==> config.mk <==
export PLATFORM = asap7
export DESIGN_NAME = logic_unit_pipe
export DESIGN_NICKNAME = d
export VERILOG_FILES = /design/src/rtl/logic_unit_pipe.sv
export SDC_FILE = /design/constraint.sdc
export NUM_CORES = 1
export LEC_CHECK = 0
export BUFFER_PORTS_ARGS = -buffer_cell BUFx2_ASAP7_75t_R
export CORE_MARGIN = 1
export CORE_UTILIZATION = 56
export CORNER = TC
export CTS_BUF_LIST = BUFx4_ASAP7_75t_R BUFx8_ASAP7_75t_R BUFx16f_ASAP7_75t_R
export CTS_CLUSTER_SIZE = 25
export DETAILED_ROUTE_END_ITERATION = 12
export GPL_ROUTABILITY_DRIVEN = 0
export PLACE_DENSITY = 0.89
export SYNTH_ARGS = -nofsm -noshare
export SYNTH_HDL_FRONTEND = slang
export SYNTH_SLANG_ARGS = --single-unit
==> constraint.sdc <==
# times in ps, capacitances in fF
create_clock -name clk -period 260 [get_ports clk]
set_input_delay 26 -clock clk [delete_from_list [all_inputs] [get_ports clk]]
set_output_delay 26 -clock clk [all_outputs]
set_load 1 [all_outputs]
==> src/rtl/logic_unit_pipe.sv <==
// Bitwise logic unit feeding a DEPTH-entry result FIFO; one-edge latency from accept to out_valid.
// Optional zero/parity flags per entry when LOGIC_UNIT_PIPE_FLAGS_EN is defined.
module logic_unit_pipe #(
    parameter int WIDTH = 32,
    parameter int DEPTH = 4
) (
    input  logic                     clk,
    input  logic                     rst_n,
    input  logic                     in_valid,
    output logic                     in_ready,
    input  logic [2:0]               op,
    input  logic [WIDTH-1:0]         a,
    input  logic [WIDTH-1:0]         b,
    output logic                     out_valid,
    input  logic                     out_ready,
    output logic [WIDTH-1:0]         result,
`ifdef LOGIC_UNIT_PIPE_FLAGS_EN
    output logic                     out_zero,
    output logic                     out_parity,
`endif
    output logic [$clog2(DEPTH):0]   count
);
    localparam int PW = $clog2(DEPTH);
    localparam int CW = PW + 1;
`ifdef LOGIC_UNIT_PIPE_FLAGS_EN
    localparam int EW = WIDTH + 2;
`else
    localparam int EW = WIDTH;
`endif

    logic [WIDTH-1:0] op_res;
    logic [EW-1:0]    entry;
    logic [EW-1:0]    head;
    logic [EW-1:0]    mem_q [DEPTH];
    logic [EW-1:0]    mem_d [DEPTH];
    logic [PW-1:0]    wptr_q, wptr_d, rptr_q, rptr_d;
    logic [CW-1:0]    count_q, count_d;
    logic             push, pop;

    always_comb begin
        op_res = '0;
        case (op)
            3'b000: op_res = a & b;
            3'b001: op_res = a | b;
            3'b010: op_res = a ^ b;
            3'b011: op_res = ~(a | b);
            3'b100: op_res = a & ~b;
            3'b101: op_res = ~(a & b);
            3'b110: op_res = ~(a ^ b);
            default: op_res = a;
        endcase
    end

    // Entry layout: {parity, zero, result}; flags are computed once at push time.
`ifdef LOGIC_UNIT_PIPE_FLAGS_EN
    assign entry = {^op_res, (op_res == '0), op_res};
`else
    assign entry = op_res;
`endif

    assign in_ready  = (count_q < CW'(DEPTH));
    assign out_valid = (count_q != '0);
    assign push      = in_valid & in_ready;
    assign pop       = out_valid & out_ready;

    always_comb begin
        mem_d = mem_q;
        if (push) mem_d[wptr_q] = entry;
        wptr_d  = wptr_q + PW'(push);
        rptr_d  = rptr_q + PW'(pop);
        count_d = count_q + CW'(push) - CW'(pop);
    end

    always_ff @(posedge clk or negedge rst_n) begin
        if (!rst_n) begin
            for (int i = 0; i < DEPTH; i++) mem_q[i] <= '0;
            wptr_q  <= '0;
            rptr_q  <= '0;
            count_q <= '0;
        end else begin
            mem_q   <= mem_d;
            wptr_q  <= wptr_d;
            rptr_q  <= rptr_d;
            count_q <= count_d;
        end
    end

    // Head is masked so nothing stale leaks out while empty or in reset.
    assign head   = mem_q[rptr_q];
    assign result = out_valid ? head[WIDTH-1:0] : '0;
    assign count  = count_q;
`ifdef LOGIC_UNIT_PIPE_FLAGS_EN
    assign out_zero   = out_valid & head[WIDTH];
    assign out_parity = out_valid & head[WIDTH+1];
`endif

endmodule

### After elaboration in Yosys (flattened, before gate mapping)

Index checks and enable logic that the tools add are counted.

* output and inout port bits: 37
* flip-flop bits (word level): 135

* bitwise operators: 12
* multiplexer cells: 8
* reductions and logical operators: 3
* equality and inequality tests: 6
* magnitude comparators: 4
* add/subtract/negate cells: 4

Operator list (count)
* case mux 32 bit (7 select lines): 1
* bitwise mux 128 bit: 1
* 2-to-1 mux 32 bit: 4
* NOT 32 bit: 4
* AND 32 bit: 2
* binary-select mux 32 bit (select 2 bit): 1
* demux 32 bit (select 2 bit): 1
* OR 32 bit: 1
* XOR 32 bit: 1
* == test 3 bit (second input constant): 3
* == test 3 x 2 -> 1 bit (second input constant): 2
* greater-or-equal comparator 3 bit (second input constant): 2
* NOT 2 -> 3 bit: 2
* adder 2 x 1 -> 2 bit: 2
* adder 3 x 1 -> 3 bit: 1
* == test 3 x 1 -> 1 bit (second input constant): 1
* logical NOT 3 bit: 1
* < comparator 3 x 1 -> 1 bit (second input constant): 1
* < comparator 3 bit (second input constant): 1
* nonzero test 3 bit: 1
* subtractor 3 x 1 -> 3 bit: 1
* AND 1 bit: 2
* logical AND 1 bit: 1

### Logic depth before layout (Yosys ltp)

Gate-level depths: netlist of the first run.

* depth in word-level cells: 6
* depth in mapped cells: 8
* gate-level depth less buffers: 7

### Least setup slack after synthesis of the first run

OpenSTA, ideal clock, no wires.

* kind: register to register
* from: reg count_q[2], in the netlist count[2]
* to: reg count_q[2], in the netlist count[2]
* data required time: 241.2 ps
* library setup time: 18.8 ps
* buffers on the path: 1
* arrival time: 278.6 ps
* slack: -37.4 ps
* cell stages (with the launch flop): 9
* path through: DFFASRHQNx1 BUFx6f NAND3x1 AND2x2 XNOR2x2 NOR2x1 FAx1 MAJx2 INVx1

* word-level cells in the longest chain between the ends: 4
* elaborated cells on any way between the ends: 6
* those cells by class: add/sub: 2; order compare: 1; bitwise: 2; reduce/logical: 1

Ends and longest elaborated chain
* start, declared: RTL line 37 `logic [CW-1:0] count_q, count_d;`
* start signal, assigned: RTL line 84 `count_q <= count_d;`
* < comparator 3 bit: RTL line 61 `assign in_ready = (count_q < CW'(DEPTH));`
* AND 1 bit: RTL line 63 `assign push = in_valid & in_ready;`
* adder 3 x 1 -> 3 bit: RTL line 71 `count_d = count_q + CW'(push) - CW'(pop);`
* subtractor 3 x 1 -> 3 bit (*): RTL line 71
* via count_d[2]: RTL line 37

Mark *: on every way through the listed nets, which the timed path passes. The rest lies on a longest branch.
A chain may end at the register's enable or synchronous reset.

### Worst setup path in the final report of the first run

* from: reg rptr_q[1]
* to: out result[16]

* word-level cells in the longest chain between the ends: 5

Ends and longest elaborated chain
* start, declared: RTL line 36 `logic [PW-1:0] wptr_q, wptr_d, rptr_q, rptr_d;`
* start signal, assigned: RTL line 83 `rptr_q <= rptr_d;`
* NOT 2 -> 3 bit (not written as such): RTL line 89 `assign head = mem_q[rptr_q];`
* binary-select mux 32 bit (select 2 bit): RTL line 89
* 2-to-1 mux 32 bit (not written as such) (2 in a row): RTL line 89
* 2-to-1 mux 32 bit: RTL line 90 `assign result = out_valid ? head[WIDTH-1:0] : '0;`
* end, declared: RTL line 16 `output logic [WIDTH-1:0] result,`

No other way between the ends. The select of a mux whose other input is x is not followed.

==> impl_metrics.toml, run 1 <==
[timing]
period_needed_ps = 372
skew_ps = 6.23
worst_pin_slew_ps = 147
whs_ps = 1.56
maxSlewViolCount = 0
timing.final.crit_share_pct = 143
fmax_ghz = 2.69
rsz0062_at_grt = "yes"
slew_headroom_pct = 54.1
setup_viol = 168
setup_ws_ps = -112
hold_viol = 0

[place]
dp_hpwl_microns = 2760
io_buffers = 107
placed_area_sq_um = 197
dp.cells = 1808

[worst_hold_path]
hold_class = "primary input to flop"

[critical_path]
worstPathMaxFanout = 19
end_kind = "primary output"
critPathKind = "flop to primary output"
required_ps = 234
start_kind = "flop"
crit_arrival_ps = 346

[route]
routed.top_layer = "M6"
antenna_left = 0
wl_per_cell_microns = 3.09
drc = 0
drtPass1Iterations = 5
wl_m4_microns = 1270
dr_wl_m3_microns = 3160
wl_m2_microns = 1500
vias_per_cell = 9.14
dr_total_vias = 18900
routed_wirelength_microns = 6380
dr.first_iter.drc_count = 806

[clock_tree]
ctsHtreeMaxLevel = 4
cts_buffers = 17
clockBufferDepth = 2
root_buffer = "BUFx4"
insertion_delay_ps = 109
tritoncts = "done"
path_clk_slew_ps = 15
cts.sinks = 135

[synth]
synth_cell_type_count = 30
synth_warnings = 1
postSynthCellCount = 1522
synth_seq_cells = 135
syn_avg_cell_area_sq_um = 0.120
synth.cell_area_sq_um = 183
yosysSeqAreaShare_pct = 27.9

[finish]
stdcell_count = 2064
area_growth_pct = 27.1
diodes = 0
final_cell_mix = "AND3x1 (289), BUFx2 (171), INVx1 (153)"
fin_area_sq_um = 233
final_common_cell = "AND3x1"
layout-drive-gt1-share_pct = 37.3
utilization_pct = 72.4
fillCellCount = 1117
layout.nets = 1992

[run]
maxCapViolCount = 0

[floorplan]
die_area_sq_um = 403
coreArea_sq_um = 321
die_w_microns = 20.1
start_util_pct = 57.0
die_h_microns = 20.1
num_io_pins = 108
row_count = 66

[global_route]
grt_usage_pct = 14.6
grt_pass1_vias = 15300
grt_max_degree = 96
grt_pass1_wl_microns = 7720
overflow = 0

[power_and_ir_drop]
power.density_nw_per_um2 = 22500
power.leakage_uw = 0.200
max-vdd-ir-drop_uv = 10400

[run_status]
violations = "setup timing"
run_status = "complete, but fails checks"
[stage by stage]
| step | TNS [ps] | power [uW] | worst slack [ps] |
|---|---|---|---|
| final | -7130 | 5230 | -112 |
| after global routing | -7523 | 5300 | -114 |
| after CTS | -3887 | 4740 | -95.5 |
| after detailed placement | -112 | 3600 | -9.16 |
| after global placement | -16.0 | 3550 | -2.92 |
| after floorplan | -24.2 | 3110 | -11.5 |
[cells in the mapped netlist (all sizes together)]
cell type / number / area share [%]
OR4: 64 / 3.6
OR3: 96 / 4.6
BUF: 169 / 7.5
OR2: 33 / 1.6
AOI211: 32 / 3.1
NOR3: 32 / 2.8
DFFASRHQN: 135 / 28
INV: 170 / 4.1
AND3: 291 / 14
AO221: 128 / 11
OA211: 96 / 6.1
XNOR2: 5 / 0.44
MAJ: 1 / 0.072
OA21: 33 / 1.8
NAND3: 2 / 0.18
NOR2: 100 / 4.8
FA: 1 / 0.11
TIEHI: 1 / 0.024
AND2: 34 / 1.7
AND4: 32 / 1.8
NAND2: 67 / 3.2
[registers in the layout (all words and copies together) (netlist names)]
register  count
count         3
mem_q       128
rptr_q        2
wptr_q        2
[cells by family (layout without fill, tap and decap cells)]
kind of cell / Yosys count / after routing / share of synthesized area, %
other cells: 1 / 135 / 0.0239
fa+ha+maj: 2 / 2 / 0.183
compound gates: 289 / 289 / 21.6
buf+inv: 339 / 613 / 11.6
flops: 135 / 135 / 27.9
xor+xnor: 5 / 5 / 0.438
simple gates: 751 / 753 / 38.2
[final cells by class]
type | count | area [sq um] | area share [%]
Timing Repair Buffer | 412 | 46.1 | 19.8
Sequential cell | 135 | 51.2 | 22.0
Clock inverter | 13 | 1.01 | 0.432
Tap cell | 132 | 3.85 | 1.65
Multi-Input combinational cell | 1049 | 112 | 48.0
Tie cell | 135 | 5.90 | 2.54
Clock buffer | 18 | 5.34 | 2.29
Inverter | 170 | 7.71 | 3.31
[per-layer routing]
metal	vias up	track usage, %
M7	-	0.111
M1	6184	-
M2	9394	30.6
M4	560	3.62
M3	2718	31.6
M6	0	0.0621
M5	14	5.21
[final timing paths]
check | slack (ps) | start | endpoint | depth (start not counted)
min | 2 | a[18] | mem_q[82]$_DFFE_PN0P_ | 4
min reg2reg | 80 | mem_q[23]$_DFFE_PN0P_ | mem_q[23]$_DFFE_PN0P_ | 2
min in group asynchronous | 5 | rst_n | mem_q[81]$_DFFE_PN0P_ | 6
max | -112 | rptr_q[1]$_DFF_PN0_ | result[16] | 6
max in group asynchronous | 130 | rst_n | count[2]$_DFF_PN0_ | 7
max reg2reg | -44 | count[2]$_DFF_PN0_ | count[1]$_DFF_PN0_ | 8
[power by group]
part           internal (uW)  switching, uW
clock network            463            315
logic                   1770           1380
registers               1050            255
total                   3280           1950
[timing repair]
action                                  CTS  global route
endpoints found under the setup margin   97           167
gates resized for setup                 121           108
cloned                                   25            29
endpoints found under the hold margin   266             0
pin swaps                                16            17
setup buffers                            17            61
hold buffers                            102             0
[critical path, cell delays in order (launching register included)]
cell	delay [ps]
DFFASRHQNx1	68
BUFx6f	28
BUFx24	27
NAND2x1	16
OA211x2	39
OA21x2	25
BUFx2	19
(Power assumes the default switching activity.)
==> inputs of run 2 (changes only) <==
--- a/config.mk
+++ b/config.mk
@@ -7,13 +7,13 @@
 export LEC_CHECK = 0
 export BUFFER_PORTS_ARGS = -buffer_cell BUFx2_ASAP7_75t_R
 export CORE_MARGIN = 1
-export CORE_UTILIZATION = 56
+export CORE_UTILIZATION = 57
 export CORNER = TC
-export CTS_BUF_LIST = BUFx4_ASAP7_75t_R BUFx8_ASAP7_75t_R BUFx16f_ASAP7_75t_R
+export CTS_BUF_LIST = BUFx8_ASAP7_75t_R
 export CTS_CLUSTER_SIZE = 25
 export DETAILED_ROUTE_END_ITERATION = 12
 export GPL_ROUTABILITY_DRIVEN = 0
-export PLACE_DENSITY = 0.89
+export PLACE_DENSITY = 0.9
 export SYNTH_ARGS = -nofsm -noshare
 export SYNTH_HDL_FRONTEND = slang
 export SYNTH_SLANG_ARGS = --single-unit
==> impl_metrics.toml, run 2 (synthesis results as in run 1) <==
[run_status]
run_status = "complete, but fails checks"
violations = "setup timing"

[clock_tree]
ctsHtreeMaxLevel = 4
root_buffer = "BUFx8"
cts_buffers = 17
path_clk_slew_ps = 16
cts.sinks = 135
tritoncts = "done"
clockBufferDepth = 2
insertion_delay_ps = 65

[finish]
regMostFlops = "mem_q"
final_cell_mix = "AND3x1 (289), INVx1 (161), DFFASRHQNx1 (135), TIEHIx1 (135), NOR2x1 (99)"
largest_reg_flops = 128
diodes = 0
utilization_pct = 66.5
fillCellCount = 1330
multiInputGateArea_sq_um = 111
layout.nets = 1820
area.sequential_sq_um = 51.2
area_growth_pct = 15.7
layout-drive-gt1-share_pct = 30.9
final_common_cell = "AND3x1"

[global_route]
grt_pass1_wl_microns = 6790
grt_pass1_vias = 13900
grt_usage_pct = 13.1
grt_max_degree = 83
overflow = 0

[timing]
hold_viol = 0
fmax_ghz = 3.18
setup_ws_ps = -54.7
timing.final.crit_share_pct = 121
setup_tns_ps = -2261
setup_viol = 109
period_needed_ps = 315
skew_ps = 3.89
slew_headroom_pct = 56.1
worst_pin_slew_ps = 140
maxSlewViolCount = 0
rsz0062_at_grt = "yes"

[route]
vias_per_cell = 8.60
drtPass1Iterations = 5
drc = 0
dr_wl_m3_microns = 2480
wl_m4_microns = 775
dr_total_vias = 16300
antenna_left = 0
wl_m2_microns = 1280
dr.first_iter.drc_count = 748
wl_per_cell_microns = 2.48
routed_wirelength_microns = 4700

[floorplan]
start_util_pct = 57.5
die_area_sq_um = 397
die_h_microns = 19.9
row_count = 66
coreArea_sq_um = 319
num_io_pins = 108
die_w_microns = 19.9

[power_and_ir_drop]
clkPwrFrac_pct = 11.8
power.density_nw_per_um2 = 21300
power.leakage_uw = 0.162
power_uw = 4500
switching_power_uw = 1670
switching_share_pct = 37.2
max-vdd-ir-drop_uv = 7630
intPower_uw = 2830
seqPwrFrac_pct = 28.5
power_frac_comb_pct = 59.7

[critical_path]
critPathKind = "flop to primary output"
start_kind = "flop"
required_ps = 234
timing.rr.end = "count[1]$_DFF_PN0_"
r2r_cells = 7
rr_startpoint = "count[2]$_DFF_PN0_"
worstPathMaxFanout = 12
end_kind = "primary output"
rrSetupSlack_ps = -28
crit_arrival_ps = 289

[worst_hold_path]
hold_class = "primary input to async pin"

[place]
io_buffers = 107
dp_hpwl_microns = 2810

[run]
maxCapViolCount = 0
[run 2: cell types whose count changed in the layout (fill, tap and decap cells not counted), moves of 4 or more]
cell	change
BUFx2	-77
BUFx3	-42
BUFx6f	-27
BUFx12f	-23
BUFx8	+20
BUFx16f	-15
INVx1	+8
INVx2	-7
BUFx4f	-5
NAND2x1	-5
NAND2x2	+5
INVx3	-4
[run 2: layout make-up]
type	count	share of cell area [%]
repair buffers	242	13.0
well taps	132	1.82
clock inverters	12	0.447
tie cells	135	2.79
inverters	170	3.59
flip-flops and latches	135	24.2
clock buffers	20	1.65
multi-input cells	1047	52.6
[run 2: per-stage QoR]
| stage | cells | worst slack (ps) | hold WS, ps | instance area [sq um] |
|---|---|---|---|---|
| 3_3_place_gp | 1812 | 4.41 | 39.5 | 198 |
| 4_1_cts | 1861 | -51.3 | 9.38 | 206 |
| 6_report | 1893 | -54.7 | 7.74 | 212 |
| 2_1_floorplan | 1656 | -11.5 | 4.84 | 189 |
| 3_5_place_dp | 1812 | -1.63 | 39.7 | 198 |
| 5_1_grt | 1893 | -63.8 | 8.82 | 212 |
[run 2: power by group through the flow]
stage	sequential, uW	clock, uW	combinational (uW)
floorplan	1260	0	1840
global placement	1280	0	2280
detailed placement	1290	0	2320
CTS	1270	523	2520
global route	1300	546	2780
finish	1280	530	2690
[run 2: timing repair]
action	CTS	global route
setup buffers	5	24
pin swaps	2	5
hold buffers	2	0
endpoints found under the setup margin	37	97
gates cloned	10	9
resized for setup	35	53
hold endpoints to repair	21	0
[run 2: metal layers]
layer  track usage (%)  up-vias  share of wire (%)
M1                   -     5837                  -
M2                29.8     8555                 27
M3                28.2     1671                 53
M4                2.76      206                 17
M5                2.69        6                3.2
M6                   0        2              0.085
M7               0.101        -              0.043
[run 2: critical path: stages (launching register included)]
cell	delay (ps)
DFFASRHQNx1	63
BUFx6f	29
BUFx24	31
NAND2x1	10
OA211x2	36
OA21x2	27
BUFx2	21
[run 2: worst max-delay path by stage]
stage | from | slack, ps | end
6_report | rptr_q[1]$_DFF_PN0_ | -55 | result[16]
5_1_grt | rptr_q[1]$_DFF_PN0_ | -64 | result[14]
4_1_cts | rptr_q[1]$_DFF_PN0_ | -51 | result[31]
3_5_place_dp | count[2]$_DFF_PN0_ | -2 | mem_q[123]$_DFFE_PN0P_
3_3_place_gp | op[1] | 4 | mem_q[64]$_DFFE_PN0P_
2_1_floorplan | count[2]$_DFF_PN0_ | -11 | count[2]$_DFF_PN0_
==> inputs of run 3 (changes only) <==
--- a/config.mk
+++ b/config.mk
@@ -7,7 +7,7 @@
 export LEC_CHECK = 0
 export BUFFER_PORTS_ARGS = -buffer_cell BUFx2_ASAP7_75t_R
 export CORE_MARGIN = 1
-export CORE_UTILIZATION = 57
+export CORE_UTILIZATION = 60
 export CORNER = TC
 export CTS_BUF_LIST = BUFx8_ASAP7_75t_R
 export CTS_CLUSTER_SIZE = 25
==> constraint.sdc (replaced) <==
# times in ps, capacitances in fF
create_clock -name clk -period 340 [get_ports clk]
set_input_delay 34 -clock clk [delete_from_list [all_inputs] [get_ports clk]]
set_output_delay 34 -clock clk [all_outputs]
set_load 1 [all_outputs]
==> impl_metrics.toml, run 3 (synthesis results as in run 1) <==
[run_status]
run_status = "complete, no violations"

[power_and_ir_drop]
power_uw = 3120
power.density_nw_per_um2 = 15800
max-vdd-ir-drop_uv = 5170
power.leakage_uw = 0.134

[global_route]
grt_max_degree = 129
overflow = 0
grt_pass1_wl_microns = 6280
grt_pass1_vias = 12700
grt_usage_pct = 12.4

[critical_path]
critPathKind = "flop to flop"
start_kind = "flop"
rrSetupSlack_ps = 0.4
worstPathMaxFanout = 96
timing.rr.end = "mem_q[121]$_DFFE_PN0P_"
rr_startpoint = "count[2]$_DFF_PN0_"
end_kind = "flop"
required_ps = 396
r2r_cells = 6
crit_arrival_ps = 395

[finish]
utilization_pct = 65.4
fin_area_sq_um = 197
diodes = 0
regMostFlops = "mem_q"
final_common_cell = "AND3x1"
area_growth_pct = 7.64
final_cell_mix = "AND3x1 (289), INVx1 (161), DFFASRHQNx1 (135), TIEHIx1 (135), BUFx2 (104)"
largest_reg_flops = 128
layout.nets = 1724
layout-drive-gt1-share_pct = 26.4

[route]
antenna_left = 0
drtPass1Iterations = 5
routed_wirelength_microns = 4030
wl_per_cell_microns = 2.25
vias_per_cell = 8.33
dr_total_vias = 14900
dr.first_iter.drc_count = 678
drc = 0

[clock_tree]
cts_buffers = 17
root_buffer = "BUFx8"
tritoncts = "done"
ctsHtreeMaxLevel = 4
insertion_delay_ps = 63
path_clk_slew_ps = 16
clockBufferDepth = 2
cts.sinks = 135

[place]
io_buffers = 107
placed_area_sq_um = 192
dp_hpwl_microns = 2730

[timing]
hold_viol = 0
fmax_ghz = 2.94
rsz0062_at_grt = "no"
setup_tns_ps = 0
setup_viol = 0
maxSlewViolCount = 0
worst_pin_slew_ps = 284
skew_ps = 3.82
timing.final.crit_share_pct = 99.9
period_needed_ps = 340
slew_headroom_pct = 11.4

[floorplan]
row_count = 64
start_util_pct = 60.8
die_h_microns = 19.5
coreArea_sq_um = 301
die_area_sq_um = 379
die_w_microns = 19.5
num_io_pins = 108

[worst_hold_path]
hold_class = "primary input to async pin"

[run]
maxCapViolCount = 0
## run 3: final cells by class
class                      instances  area, sq um
clock inverter                     9        0.583
clock buffer                      23         4.02
sequential                       135         51.2
fill                            1487          104
tap                              128         3.73
tie                              135         5.90
multi-input combinational       1047          111
timing repair buffer             146         13.5
inverter                         170         7.61
## run 3: how the worst max path moves through the flow
stage / cells past startpoint / slack, ps / endpoint / start
2_1_floorplan: 8 / 43 / count[2]$_DFF_PN0_ / count[2]$_DFF_PN0_
3_3_place_gp: 5 / 42 / mem_q[113]$_DFFE_PN0P_ / count[2]$_DFF_PN0_
3_5_place_dp: 7 / 37 / count[2]$_DFF_PN0_ / count[2]$_DFF_PN0_
4_1_cts: 5 / 16 / result[29] / rptr_q[0]$_DFF_PN0_
5_1_grt: 5 / 4 / result[29] / rptr_q[0]$_DFF_PN0_
6_report: 6 / 0.4 / mem_q[121]$_DFFE_PN0P_ / count[2]$_DFF_PN0_
## run 3: per-layer routing
layer | GRT usage [%] | vias up | wire length [microns]
M7 | 0 | - | 0
M6 | 0 | 0 | 0
M1 | - | 5647 | -
M5 | 2.06 | 4 | 83
M2 | 30.0 | 7836 | 1240
M3 | 23.7 | 1329 | 1890
M4 | 5.37 | 117 | 814
## run 3: critical path, cell delays in order (launching register included)
cell	delay, ps
DFFASRHQNx1	66
BUFx3	32
NAND3x1	28
NOR2x1	18
BUFx6f	38
AND3x1	49
AO221x1	31
## run 3: repair_timing
item                       CTS  global route
hold buffers                 1             0
setup endpoints to repair   32             0
gates resized for setup      2             0
hold endpoints to repair    21             0
setup buffers                2             0
## run 3: where the power goes
part           internal (uW)  switching [uW]  total, uW
logic                    942             788       1730
registers                802             172        974
clock network            235             176        412
total                   1980            1140       3120
## run 3: per-stage QoR
step | hold slack [ps] | instances | setup slack (ps)
2_1_floorplan | 12.8 | 1656 | 42.6
3_3_place_gp | 65.1 | 1758 | 42.3
3_5_place_dp | 65.5 | 1758 | 37.2
4_1_cts | 10.8 | 1793 | 16.0
5_1_grt | 4.97 | 1793 | 4.09
6_report | 6.79 | 1793 | 0.395
